**src/rtl/nibble_serial_adder_pkg.sv**
```systemverilog
`default_nettype none
// ============================================================================
//  Module      : nibble_serial_adder_pkg
//  Description : Shared constants for the nibble-serial adder: FSM state
//                encoding and the width of one ripple slice.
//  Revision    : 1.0  initial release
// ============================================================================
package nibble_serial_adder_pkg;

    // Width of one ripple slice; operands are processed this many bits per cycle
    localparam int c_SLICE_W = 4;

    // FSM state enumeration (IDLE, RUN, DONE), kept as explicit-width constants
    localparam int            c_ST_W    = 2;
    localparam logic [1:0]    c_ST_IDLE = 2'd0;
    localparam logic [1:0]    c_ST_RUN  = 2'd1;
    localparam logic [1:0]    c_ST_DONE = 2'd2;

endpackage : nibble_serial_adder_pkg
`default_nettype wire

```
**src/rtl/fulladder_4bit.sv**
```systemverilog
`default_nettype none
// ============================================================================
//  Module      : fulladder_4bit
//  Description : Four-bit ripple-carry adder slice built from single-bit full
//                adders. Purely combinational.
//  Revision    : 1.0  initial release
// ============================================================================
module fulladder_4bit
    import nibble_serial_adder_pkg::*;
(
    input  logic [c_SLICE_W-1:0] a,
    input  logic [c_SLICE_W-1:0] b,
    input  logic                 cin,
    output logic [c_SLICE_W-1:0] sum,
    output logic                 cout
);

    // Carry chain: w_c[0] is the slice carry-in, w_c[c_SLICE_W] the carry-out
    logic [c_SLICE_W:0] w_c;

    assign w_c[0] = cin;

    generate
        for (genvar gi = 0; gi < c_SLICE_W; gi++) begin : g_bit
            assign sum[gi]    = a[gi] ^ b[gi] ^ w_c[gi];
            assign w_c[gi+1]  = (a[gi] & b[gi]) | (w_c[gi] & (a[gi] ^ b[gi]));
        end
    endgenerate

    assign cout = w_c[c_SLICE_W];

endmodule : fulladder_4bit
`default_nettype wire

```
**src/rtl/nibble_serial_adder.sv**
```systemverilog
`default_nettype none
// ============================================================================
//  Module      : nibble_serial_adder
//  Description : Adds two W-bit operands (W = 4*NIBBLES) one nibble per clock
//                through a single 4-bit ripple slice. Ready/valid handshakes
//                on both sides; the result is held until the consumer takes it.
//  Revision    : 1.0  initial release
// ============================================================================
module nibble_serial_adder
    import nibble_serial_adder_pkg::*;
#(
    parameter int NIBBLES = 4
) (
    input  logic                           clk,
    input  logic                           rst_n,
    input  logic [c_SLICE_W*NIBBLES-1:0]   a,
    input  logic [c_SLICE_W*NIBBLES-1:0]   b,
    input  logic                           cin,
    input  logic                           in_valid,
    output logic                           in_ready,
    output logic [c_SLICE_W*NIBBLES-1:0]   sum,
    output logic                           cout,
    output logic                           out_valid,
    input  logic                           out_ready
);

    localparam int c_W      = c_SLICE_W * NIBBLES;
    // Index needs at least one bit even for a single-nibble build
    localparam int c_IDX_W  = (NIBBLES > 1) ? $clog2(NIBBLES) : 1;
    localparam logic [c_IDX_W-1:0] c_IDX_LAST = c_IDX_W'(NIBBLES - 1);

    logic [c_ST_W-1:0]     r_state;
    logic [c_W-1:0]        r_a;
    logic [c_W-1:0]        r_b;
    logic                  r_carry;
    logic [c_IDX_W-1:0]    r_idx;
    logic [c_W-1:0]        r_sum;
    logic                  r_cout;

    logic                  w_accept;
    logic                  w_run;
    logic                  w_last;
    logic [c_IDX_W+1:0]    w_base;
    logic [c_SLICE_W-1:0]  w_nib_a;
    logic [c_SLICE_W-1:0]  w_nib_b;
    logic [c_SLICE_W-1:0]  w_slice_sum;
    logic                  w_slice_cout;

    // Handshake and datapath selection decoded from the current state/index
    assign w_accept = (r_state == c_ST_IDLE) && in_valid;
    assign w_run    = (r_state == c_ST_RUN);
    assign w_last   = (r_idx == c_IDX_LAST);
    // Bit offset of the current nibble: idx * 4
    assign w_base   = {r_idx, 2'b00};
    assign w_nib_a  = r_a[w_base +: c_SLICE_W];
    assign w_nib_b  = r_b[w_base +: c_SLICE_W];

    // The only adder in the block: one nibble per RUN cycle
    fulladder_4bit u_slice (
        .a    (w_nib_a),
        .b    (w_nib_b),
        .cin  (r_carry),
        .sum  (w_slice_sum),
        .cout (w_slice_cout)
    );

    // Control FSM: IDLE accepts, RUN walks the nibbles, DONE waits for the consumer
    always_ff @(posedge clk or negedge rst_n) begin
        if (!rst_n) begin
            r_state <= c_ST_IDLE;
        end else begin
            case (r_state)
                c_ST_IDLE: if (in_valid)  r_state <= c_ST_RUN;
                c_ST_RUN:  if (w_last)    r_state <= c_ST_DONE;
                c_ST_DONE: if (out_ready) r_state <= c_ST_IDLE;
                default:                  r_state <= c_ST_IDLE;
            endcase
        end
    end

    // Operand capture; operands are only sampled while the block is idle
    always_ff @(posedge clk or negedge rst_n) begin
        if (!rst_n) begin
            r_a <= '0;
            r_b <= '0;
        end else if (w_accept) begin
            r_a <= a;
            r_b <= b;
        end
    end

    // Inter-nibble carry: seeded with cin on accept, then fed back from the slice
    always_ff @(posedge clk or negedge rst_n) begin
        if (!rst_n) begin
            r_carry <= 1'b0;
        end else if (w_accept) begin
            r_carry <= cin;
        end else if (w_run) begin
            r_carry <= w_slice_cout;
        end
    end

    // Nibble index; returns to 0 after the last nibble so it never exceeds NIBBLES-1
    always_ff @(posedge clk or negedge rst_n) begin
        if (!rst_n) begin
            r_idx <= '0;
        end else if (w_accept) begin
            r_idx <= '0;
        end else if (w_run) begin
            if (w_last) begin
                r_idx <= '0;
            end else begin
                r_idx <= r_idx + 1'b1;
            end
        end
    end

    // Result assembly: one nibble of sum per RUN cycle, cout on the final nibble
    always_ff @(posedge clk or negedge rst_n) begin
        if (!rst_n) begin
            r_sum  <= '0;
            r_cout <= 1'b0;
        end else if (w_accept) begin
            r_sum  <= '0;
            r_cout <= 1'b0;
        end else if (w_run) begin
            r_sum[w_base +: c_SLICE_W] <= w_slice_sum;
            if (w_last) begin
                r_cout <= w_slice_cout;
            end
        end
    end

    assign in_ready  = (r_state == c_ST_IDLE);
    assign out_valid = (r_state == c_ST_DONE);
    assign sum       = r_sum;
    assign cout      = r_cout;

endmodule : nibble_serial_adder
`default_nettype wire

```
**config.mk**
```make
export PLATFORM = ihp-sg13g2
export DESIGN_NAME = nibble_serial_adder
export DESIGN_NICKNAME = d
export VERILOG_FILES = /design/src/rtl/nibble_serial_adder_pkg.sv /design/src/rtl/fulladder_4bit.sv /design/src/rtl/nibble_serial_adder.sv
export SDC_FILE = /design/constraint.sdc
export NUM_CORES = 1
export LEC_CHECK = 0
export ABC_AREA = 1
export BUFFER_PORTS_ARGS = -buffer_cell sg13g2_buf_2
export CAP_MARGIN = 15
export CORE_UTILIZATION = 59
export CTS_CLUSTER_DIAMETER = 30
export DETAILED_ROUTE_END_ITERATION = 8
export PLACE_DENSITY = 0.95
export SLEW_MARGIN = 30
export SYNTH_ARGS = -nofsm -noshare
export SYNTH_HDL_FRONTEND = slang
export SYNTH_SLANG_ARGS = --single-unit
```
**constraint.sdc**
```tcl
create_clock -name clk -period 3.4 [get_ports clk]
set_clock_uncertainty 0.05 [all_clocks]
set_input_delay 0.85 -clock clk [delete_from_list [all_inputs] [get_ports clk]]
set_output_delay 0.85 -clock clk [all_outputs]
set_load 0.005 [all_outputs]
```
== After elaboration in Yosys (flattened, before gate mapping) ==
Index checks and enable logic that the tools add are counted.

* Memories kept: 0
* Bits in writable memories: 0
* Word-level logic and storage cells: 60
* Bits in registers: 54
* Output and inout bits: 19
* ROM bits: 0
* Latch bits: 0
* Input bits: 37

* Order comparisons: 0
* Bitwise gates (word level): 20
* Add/sub/neg operators: 2
* Shifts and indexed selects: 4
* Divide/modulo/power cells: 0
* Reductions and logical operators: 6
* Multiply operators: 0
* Equal/unequal tests: 6
* Multiplexer cells: 15

{| class="wikitable"
|+ Operators by type and width
! kind !! number
|-
| $mux W16 || 2
|-
| $shiftx A16 B5 Y4 || 2
|-
| $bwmux W16 || 1
|-
| $shift A4 B6 Y16 const A || 1
|-
| $shiftx A4 B6 Y16 || 1
|-
| $mux W2 || 6
|-
| $and A1 B1 Y1 || 8
|-
| $xor A1 B1 Y1 || 8
|-
| $neg A4 Y6 || 1
|-
| $pmux W2 S3 || 1
|-
| $mux W1 || 5
|-
| $eq A2 B2 Y1 const B || 2
|-
| $ne A2 B1 Y1 const B || 2
|-
| $or A1 B1 Y1 || 4
|-
| $reduce_bool A2 Y1 || 2
|-
| $reduce_and A3 Y1 || 1
|-
| $add A2 B1 Y2 const B || 1
|-
| $eq A2 B1 Y1 const B || 1
|-
| $logic_not A2 Y1 || 1
|-
| $ne A2 B2 Y1 const B || 1
|-
| $reduce_and A2 Y1 || 1
|-
| $logic_and A1 B1 Y1 || 1
|}

== Depth between registers and ports, before layout ==
Gate-level depths: netlist (run 1).

* Depth in word-level cells: 13
* Depth in mapped cells: 14
* Depth with buffers taken out: 14

== By module ==
Synthesis (run 1) repeated with hierarchy kept, for this count alone.

* Cells, all modules: 309
* Area, all modules: 4737.2 µm²

{| class="wikitable"
|+ Modules (own cells, without submodules)
! module !! cells each !! area an instance (µm²) !! seq. area each (µm²) !! times used
|-
| nibble_serial_adder || 285 || 4497.7 || 2645.4 || 1
|-
| fulladder_4bit || 24 || 239.5 || 0.0 || 1
|}

== Worst setup path before layout (run 1) ==
Ideal clock, no wire load.

* Path type: input port to flip-flop
* Start point: in in_valid
* End point: reg r_a[1]
* Data required time: 3228 ps
* Path buffers: 2
* Arrival time: 1509 ps
* Stages on the path: 4
* Setup time: 122 ps
* Path slack: 1719 ps
* Path through: nand2_1 -> buf_1 -> buf_1 -> mux2_1

* Cells in the longest elaborated chain, start to end: 1

{| class="wikitable"
|+ Ends and longest elaborated chain
! what !! RTL line !! source
|-
| start, declared || nibble_serial_adder.sv:19 || <nowiki>input logic in_valid,</nowiki>
|-
| $logic_and A1 B1 Y1 || nibble_serial_adder.sv:50 || <nowiki>assign w_accept = (r_state == c_ST_IDLE) && in_valid;</nowiki>
|-
| end signal, assigned || nibble_serial_adder.sv:84 || <nowiki>r_a <= '0;</nowiki>
|-
| end signal, assigned || nibble_serial_adder.sv:87 || <nowiki>r_a <= a;</nowiki>
|-
| end, declared || nibble_serial_adder.sv:33 || <nowiki>logic [c_W-1:0] r_a;</nowiki>
|}

Every way passes these cells.
A chain may end at the register's enable or synchronous reset.

== Worst setup path after layout (run 1) ==
* Start point: reg r_idx[1]
* End point: reg r_sum[2] (netlist: sum[2])

* Cells in the longest elaborated chain, start to end: 13
* Elaborated cells on any way between the ends: 25
* Those cells by class: add/sub: 1; shift: 4; mux: 3; bitwise: 17

{| class="wikitable"
|+ Ends and longest elaborated chain
! what !! RTL line !! source
|-
| start, declared || nibble_serial_adder.sv:36 || <nowiki>logic [c_IDX_W-1:0] r_idx;</nowiki>
|-
| start signal, assigned || nibble_serial_adder.sv:113 || <nowiki>r_idx <= r_idx + 1'b1;</nowiki>
|-
| $shiftx A16 B5 Y4 (on tied branches) || nibble_serial_adder.sv:55, nibble_serial_adder.sv:56 ||
|-
| $xor A1 B1 Y1 || fulladder_4bit.sv:25, fulladder_4bit.sv:26 ||
|-
| $and A1 B1 Y1 || fulladder_4bit.sv:26 || <nowiki>assign w_c[gi+1] = (a[gi] & b[gi]) | (w_c[gi] & (a[gi] ^ b[gi]));</nowiki>
|-
| $or A1 B1 Y1 || fulladder_4bit.sv:26 ||
|-
| $and A1 B1 Y1 || fulladder_4bit.sv:26 ||
|-
| $or A1 B1 Y1 || fulladder_4bit.sv:26 ||
|-
| $and A1 B1 Y1 || fulladder_4bit.sv:26 ||
|-
| $or A1 B1 Y1 || fulladder_4bit.sv:26 ||
|-
| $xor A1 B1 Y1 || fulladder_4bit.sv:25 || <nowiki>assign sum[gi] = a[gi] ^ b[gi] ^ w_c[gi];</nowiki>
|-
| $shiftx A4 B6 Y16 || nibble_serial_adder.sv:127 || <nowiki>r_sum[w_base +: c_SLICE_W] <= w_slice_sum;</nowiki>
|-
| $bwmux W16 (*) || nibble_serial_adder.sv:127 ||
|-
| $mux W16 (*) || nibble_serial_adder.sv:126 || <nowiki>end else if (w_run) begin</nowiki>
|-
| $mux W16 (*) || nibble_serial_adder.sv:123 || <nowiki>end else if (w_accept) begin</nowiki>
|-
| end signal, assigned by index || nibble_serial_adder.sv:127 ||
|-
| end, declared || nibble_serial_adder.sv:37 || <nowiki>logic [c_W-1:0] r_sum;</nowiki>
|}

Every way passes the cells marked *; elsewhere a longest branch is shown, timed or not. The select of a mux whose other input is x is not followed.

==> flow_summary.ini, run 1 <==
[outcome]
run_status = completed

[sta]
final-max-slew-violation-count = 0
max_fanout_violation_count = 0
max_freq_mhz = 560
grt_setup_unrepaired = no
hold_viol_final = 0
fin_tns_setup_ns = 0
worst_pin_slew_ns = 0.262
layout_worst_path_cycle_share_pct = 52.5
final.hold.worst_slack_ns = 0.247
slew_headroom_pct = 89.5
finalSetupViolations = 0
finalCriticalPeriod_ns = 1.79

[setup_path]
critical_path.endpoint_type = flop
setup.worst_path.class = flop to flop
crit_required_ns = 3.46
timing.rr.start = r_idx[1]$_DFFE_PN0P_
crit-reg2reg-capture = sum[2]$_DFFE_PN0P_
worst_setup_path_start_kind = flop
ff_to_ff_path_depth = 11
ff2ff_setup_slack_ns = 1.61
arrival_time_of_the_worst_setup_path_ns = 1.85
path_max_fanout = 7

[route]
drt-pass1-iter-count = 4
route.detailed.vias_per_inst = 5.86
drt-wirelength-per-cell_um = 24.2
total_vias_in_the_final_route = 1882
antenna_left = 0
metal3_length_um = 3610
post-route-drc-count = 0
detailedRoute.firstIterationViolations = 127
wl_um = 7770
metal4_length_um = 145
detail_route.wirelength.metal2_um = 4020

[cts]
cts_max_level = 3
tritoncts_num_sinks = 54
postCtsSetupBuffers = 0
clk-insertion-delay-late_ns = 0.23
cts.path.max_buffers = 2
cts-buffers-inserted = 9
tritoncts = done
cts.reportedPaths.clkPinSlew_ns = 0.05
ctsRootBufferMaster = sg13g2_buf_4
cts-resized-gates = 0
cts_hold_repair_buffers = 0

[logic_synthesis]
synthesized_area_um2 = 4510
synthesis.yosys.warnings = 1
yosysUniqueCellTypes = 19
synth_nets = 280
sequential_cell_area_fraction_in_the_yosys_report_pct = 58.7
post-synth-top-area-fraction_pct = 58.7
post_synthesis_mux_area_share_pct = 11.3
synthesis.instances = 243
postSynthAreaPerCell_um2 = 18.6
synth_compound_area_share_pct = 7.04
synth_xor_xnor_area_share_pct = 1.93
ys_top_cells_by_area = sg13g2_dfrbpq_1 (59%), sg13g2_mux2_1 (11%), sg13g2_nand2_1 (8.9%), sg13g2_o21ai_1 (3.6%), sg13g2_nor2_1 (3.4%)
synth_simple_gate_area_share_pct = 17.1
synth.ff_latch_count = 54
yosysTopAreaCell = sg13g2_dfrbpq_1
largest_family_of_logic_cells_by_synthesized_area = simple AND/OR/NAND/NOR gates

[hold_path]
worst_hold_path.endpoint = sum[5]$_DFFE_PN0P_
timing.hold.worst.start = sum[5]$_DFFE_PN0P_
min_path_type = flop to flop
timing.hold.worst_path_depth = 2

[flow_run]
drv.max_cap_violation_count = 0

[global_routing]
global_route.peak_usage_layer = Metal2
grt_pass1_vias = 1979
gr-usage-metal4_pct = 0.247
grt_max_degree = 9
global_route_wire_length_before_repair_um = 12500
antenna_found_initial = 0
global_route.usage.total_pct = 7.44
groute.layer.metal2.usage_pct = 18.8
use_metal3_pct = 11.7
globalRouteOverflowTotal = 0

[die]
placementRows = 22
die_h_um = 122
area_enclosed_by_the_die_boundary_um2 = 15000
core_um2 = 7220
dieWidth_um = 122
start_util_pct = 62.4
tap_cells = 0
num_io_pins = 56

[final_layout]
multi_input_comb_area_um2 = 1690
area.sequential_um2 = 2650
diodes = 0
syn_to_final_growth_pct = 15.3
layout.nets = 358
fillers = 345
drive_gt1_share_pct = 22.7

[placement]
gp_congestion = 0.517
io_buffers = 55
dp_hpwl_um = 6220
## how the worst max path moves through the flow
stage / from / to / depth (start not counted)
6_report: r_idx[1]$_DFFE_PN0P_ / sum[2]$_DFFE_PN0P_ / 11
5_1_grt: r_idx[1]$_DFFE_PN0P_ / cout$_DFFE_PN0P_ / 15
4_1_cts: r_idx[1]$_DFFE_PN0P_ / cout$_DFFE_PN0P_ / 15
3_5_place_dp: in_valid / r_a[8]$_DFFE_PN0P_ / 5
3_3_place_gp: in_valid / r_a[11]$_DFFE_PN0P_ / 5
2_1_floorplan: in_valid / r_a[1]$_DFFE_PN0P_ / 4
## flip-flops by register name, summed over array words and instances, names as in the netlist
| register | flops |
|---|---|
| cout | 1 |
| r_a | 16 |
| r_b | 16 |
| r_state | 2 |
| r_carry | 1 |
| sum | 16 |
| r_idx | 2 |
## layer usage
layer / up-vias / share of wire, %
Metal3: 29 / 46
Metal1: 1008 / -
Metal2: 845 / 52
Metal4: 0 / 1.9
Metal5: - / 0
## stage by stage
stage	setup slack, ns	utilization [%]	cells	cell area, um^2
finish	1.61	71.9	321	5200
global placement	1.49	70.0	310	5060
global route	1.47	71.9	321	5200
floorplan	1.72	-	243	4510
CTS	1.65	71.9	321	5200
detailed placement	1.44	70.0	310	5060
## layout make-up
cell class / count / share of cell area, %
Multi-Input combinational cell: 166 / 32.4
Timing Repair Buffer: 72 / 12.0
Clock buffer: 9 / 2.51
Inverter: 18 / 1.99
Clock inverter: 2 / 0.209
Sequential cell: 54 / 50.9
## cell usage in the layout, fill, tap and decap left out, drive strengths merged
cell,count
mux2,28
nand2,60
xor2,3
xnor2,3
inv,20
a21oi,8
dfrbpq,54
o21ai,18
nor2b,1
nor2,23
nand2b,2
buf,81
a22oi,7
nand3,13
## cell usage after synthesis
cell type	number
sg13g2_inv_1	17
sg13g2_xor2_1	3
sg13g2_buf_1	4
sg13g2_nor2_1	21
sg13g2_nand2b_1	2
sg13g2_nand3_1	13
sg13g2_o21ai_1	18
sg13g2_nor2_2	2
sg13g2_buf_16	1
sg13g2_xnor2_1	3
sg13g2_a21oi_1	7
sg13g2_nand2_1	55
sg13g2_inv_4	1
sg13g2_a21oi_2	1
sg13g2_nor2b_1	1
sg13g2_mux2_1	28
sg13g2_dfrbpq_1	54
sg13g2_a22oi_1	7
sg13g2_nand2_2	5
## logic make-up (layout without fill, tap and decap cells)
group / Yosys count / count (layout)
simple gates: 99 / 99
flops: 54 / 54
compound gates: 33 / 33
mux: 28 / 28
buf+inv: 23 / 101
xor+xnor: 6 / 6
## critical path, stage by stage (launching register included)
cell             delay (ns)
sg13g2_dfrbpq_1        0.21
sg13g2_buf_1           0.15
sg13g2_nor2_2          0.15
sg13g2_buf_1           0.18
sg13g2_nand2_1         0.09
sg13g2_nand2_1         0.05
sg13g2_nor2_1          0.05
sg13g2_nor2_1          0.11
sg13g2_a21oi_2         0.06
sg13g2_o21ai_1         0.20
sg13g2_xnor2_1         0.28
sg13g2_o21ai_1         0.10
Power of run 1 is not shown: default switching activity piles up to over one toggle a cycle in this logic, so the estimate is an artifact.
==> inputs of run 2 (changes only) <==
--- a/config.mk
+++ b/config.mk
@@ -8,10 +8,10 @@
 export ABC_AREA = 1
 export BUFFER_PORTS_ARGS = -buffer_cell sg13g2_buf_2
 export CAP_MARGIN = 15
-export CORE_UTILIZATION = 59
+export CORE_UTILIZATION = 54
 export CTS_CLUSTER_DIAMETER = 30
 export DETAILED_ROUTE_END_ITERATION = 8
-export PLACE_DENSITY = 0.95
+export PLACE_DENSITY = 0.91
 export SLEW_MARGIN = 30
 export SYNTH_ARGS = -nofsm -noshare
 export SYNTH_HDL_FRONTEND = slang
==> constraint.sdc (replaced) <==
create_clock -name clk -period 1.8 [get_ports clk]
set_clock_uncertainty 0.05 [all_clocks]
set_input_delay 0.45 -clock clk [delete_from_list [all_inputs] [get_ports clk]]
set_output_delay 0.45 -clock clk [all_outputs]
set_load 0.005 [all_outputs]
==> flow_summary.ini, run 2 (synthesized netlist as in run 1, its figures left out) <==
[global_routing]
antenna_found_initial = 0
globalRouteOverflowTotal = 0
global_route_wire_length_before_repair_um = 12700
global_route.usage.total_pct = 7.33
grt_max_degree = 9
grt_pass1_vias = 2020

[setup_path]
path_max_fanout = 7
crit_required_ns = 1.87
critPathBufInv = 1
crit_top_cell = sg13g2_nand2_1
worst_setup_path_start_kind = flop
critical-path-slowest-cell = sg13g2_dfrbpq_1
worst_setup_path_startpoint = r_idx[0]$_DFFE_PN0P_
arrival_time_of_the_worst_setup_path_ns = 1.68
path_cells = nor2_2, buf_1, nand2_1, nand2_1, nor2_1, nand2_1, a21oi_2, o21ai_1, nand2_2, nand3_1, nand3_1, nand2_1
timing.rr.start = r_idx[0]$_DFFE_PN0P_
critPathTopFamily = simple AND/OR/NAND/NOR gates
setup.worst_path.class = flop to flop
critical_path.endpoint_type = flop
critPathMaxStageDelay_ns = 0.28

[sta]
final-max-slew-violation-count = 0
finalCriticalPeriod_ns = 1.61
finalSetupViolations = 0
worst_pin_slew_ns = 0.233
grt_setup_unrepaired = no
fin_tns_setup_ns = 0
layout_worst_path_cycle_share_pct = 89.4
max_fanout_violation_count = 0
max_freq_mhz = 621
slew_headroom_pct = 90.7
hold_viol_final = 0

[final_layout]
diodes = 0
layout.nets = 359
drive_gt1_share_pct = 23.6
layout.cells.most_common = sg13g2_buf_2
syn_to_final_growth_pct = 15.7
layout.cells.most_common_list = sg13g2_buf_2 (57), sg13g2_nand2_1 (55), sg13g2_dfrbpq_1 (54)

[route]
wl_um = 8070
route.detailed.vias_per_inst = 5.88
total_vias_in_the_final_route = 1893
antenna_left = 0
drt-wirelength-per-cell_um = 25.1
drt-pass1-iter-count = 4
detailedRoute.firstIterationViolations = 101
post-route-drc-count = 0

[placement]
dp_hpwl_um = 6670
io_buffers = 55
gp_congestion = 0.515

[hold_path]
timing.hold.worst.start = sum[5]$_DFFE_PN0P_
min_path_type = flop to flop

[cts]
cts-resized-gates = 0
tritoncts_num_sinks = 54
postCtsSetupBuffers = 0
cts.reportedPaths.clkPinSlew_ns = 0.05
ctsRootBufferMaster = sg13g2_buf_4
cts_max_level = 3
clk-insertion-delay-late_ns = 0.24
tritoncts = done
cts_hold_repair_buffers = 0
cts.path.max_buffers = 2
cts-buffers-inserted = 9

[die]
placementRows = 23
die_h_um = 126
num_io_pins = 56
tap_cells = 0
area_enclosed_by_the_die_boundary_um2 = 16000
dieWidth_um = 126
core_um2 = 7890
start_util_pct = 57.2

[outcome]
run_status = completed

[flow_run]
drv.max_cap_violation_count = 0
==> run 2: cell count changes in the layout (fill, tap and decap cells not counted) <==
cell / before / now
sg13g2_buf_1: 17 / 15
sg13g2_buf_2: 55 / 57
sg13g2_buf_4: 9 / 10
==> run 2: per-stage QoR <==
stage	worst slack, ns	util (%)	area (um^2)	hold slack, ns	cells
CTS	0.209	66.1	5220	0.246	322
global route	0.0518	66.1	5220	0.265	322
floorplan	0.464	-	4510	0.219	243
global placement	0.339	64.3	5070	0.229	311
detailed placement	0.223	64.3	5070	0.231	311
finish	0.190	66.1	5220	0.242	322
==> run 2: worst min-delay path: stages (launching register included) <==
cell	delay [ns]
sg13g2_dfrbpq_1	0.19
sg13g2_nand2_1	0.04
sg13g2_o21ai_1	0.04
==> run 2: final timing paths <==
| check | endpoint | slack (ns) | cells past startpoint |
|---|---|---|---|
| max | sum[3]$_DFFE_PN0P_ | 0.19 | 12 |
| max reg2reg | sum[3]$_DFFE_PN0P_ | 0.19 | 12 |
| min reg2reg | sum[5]$_DFFE_PN0P_ | 0.24 | 2 |
| max in group asynchronous | r_b[4]$_DFFE_PN0P_ | 0.81 | 3 |
| min | sum[5]$_DFFE_PN0P_ | 0.24 | 2 |
| min in group asynchronous | sum[15]$_DFFE_PN0P_ | 0.37 | 1 |
==> run 2: layout make-up <==
class                   instances  area [um^2]
clock buffers                   9          131
inverters                      18          103
clock inverters                 2         10.9
fillers                       384         2670
flip-flops and latches         54         2650
repair buffers                 73          640
multi-input cells             166         1690
==> run 2: routing by layer <==
metal,part of all wire [%],GRT usage [%],wire length (um)
Metal2,50,17.8,4010
Metal3,47,12.1,3800
Metal4,3.2,0.0894,262
Metal5,0,0,0
Power of run 2 is left out for the same reason.
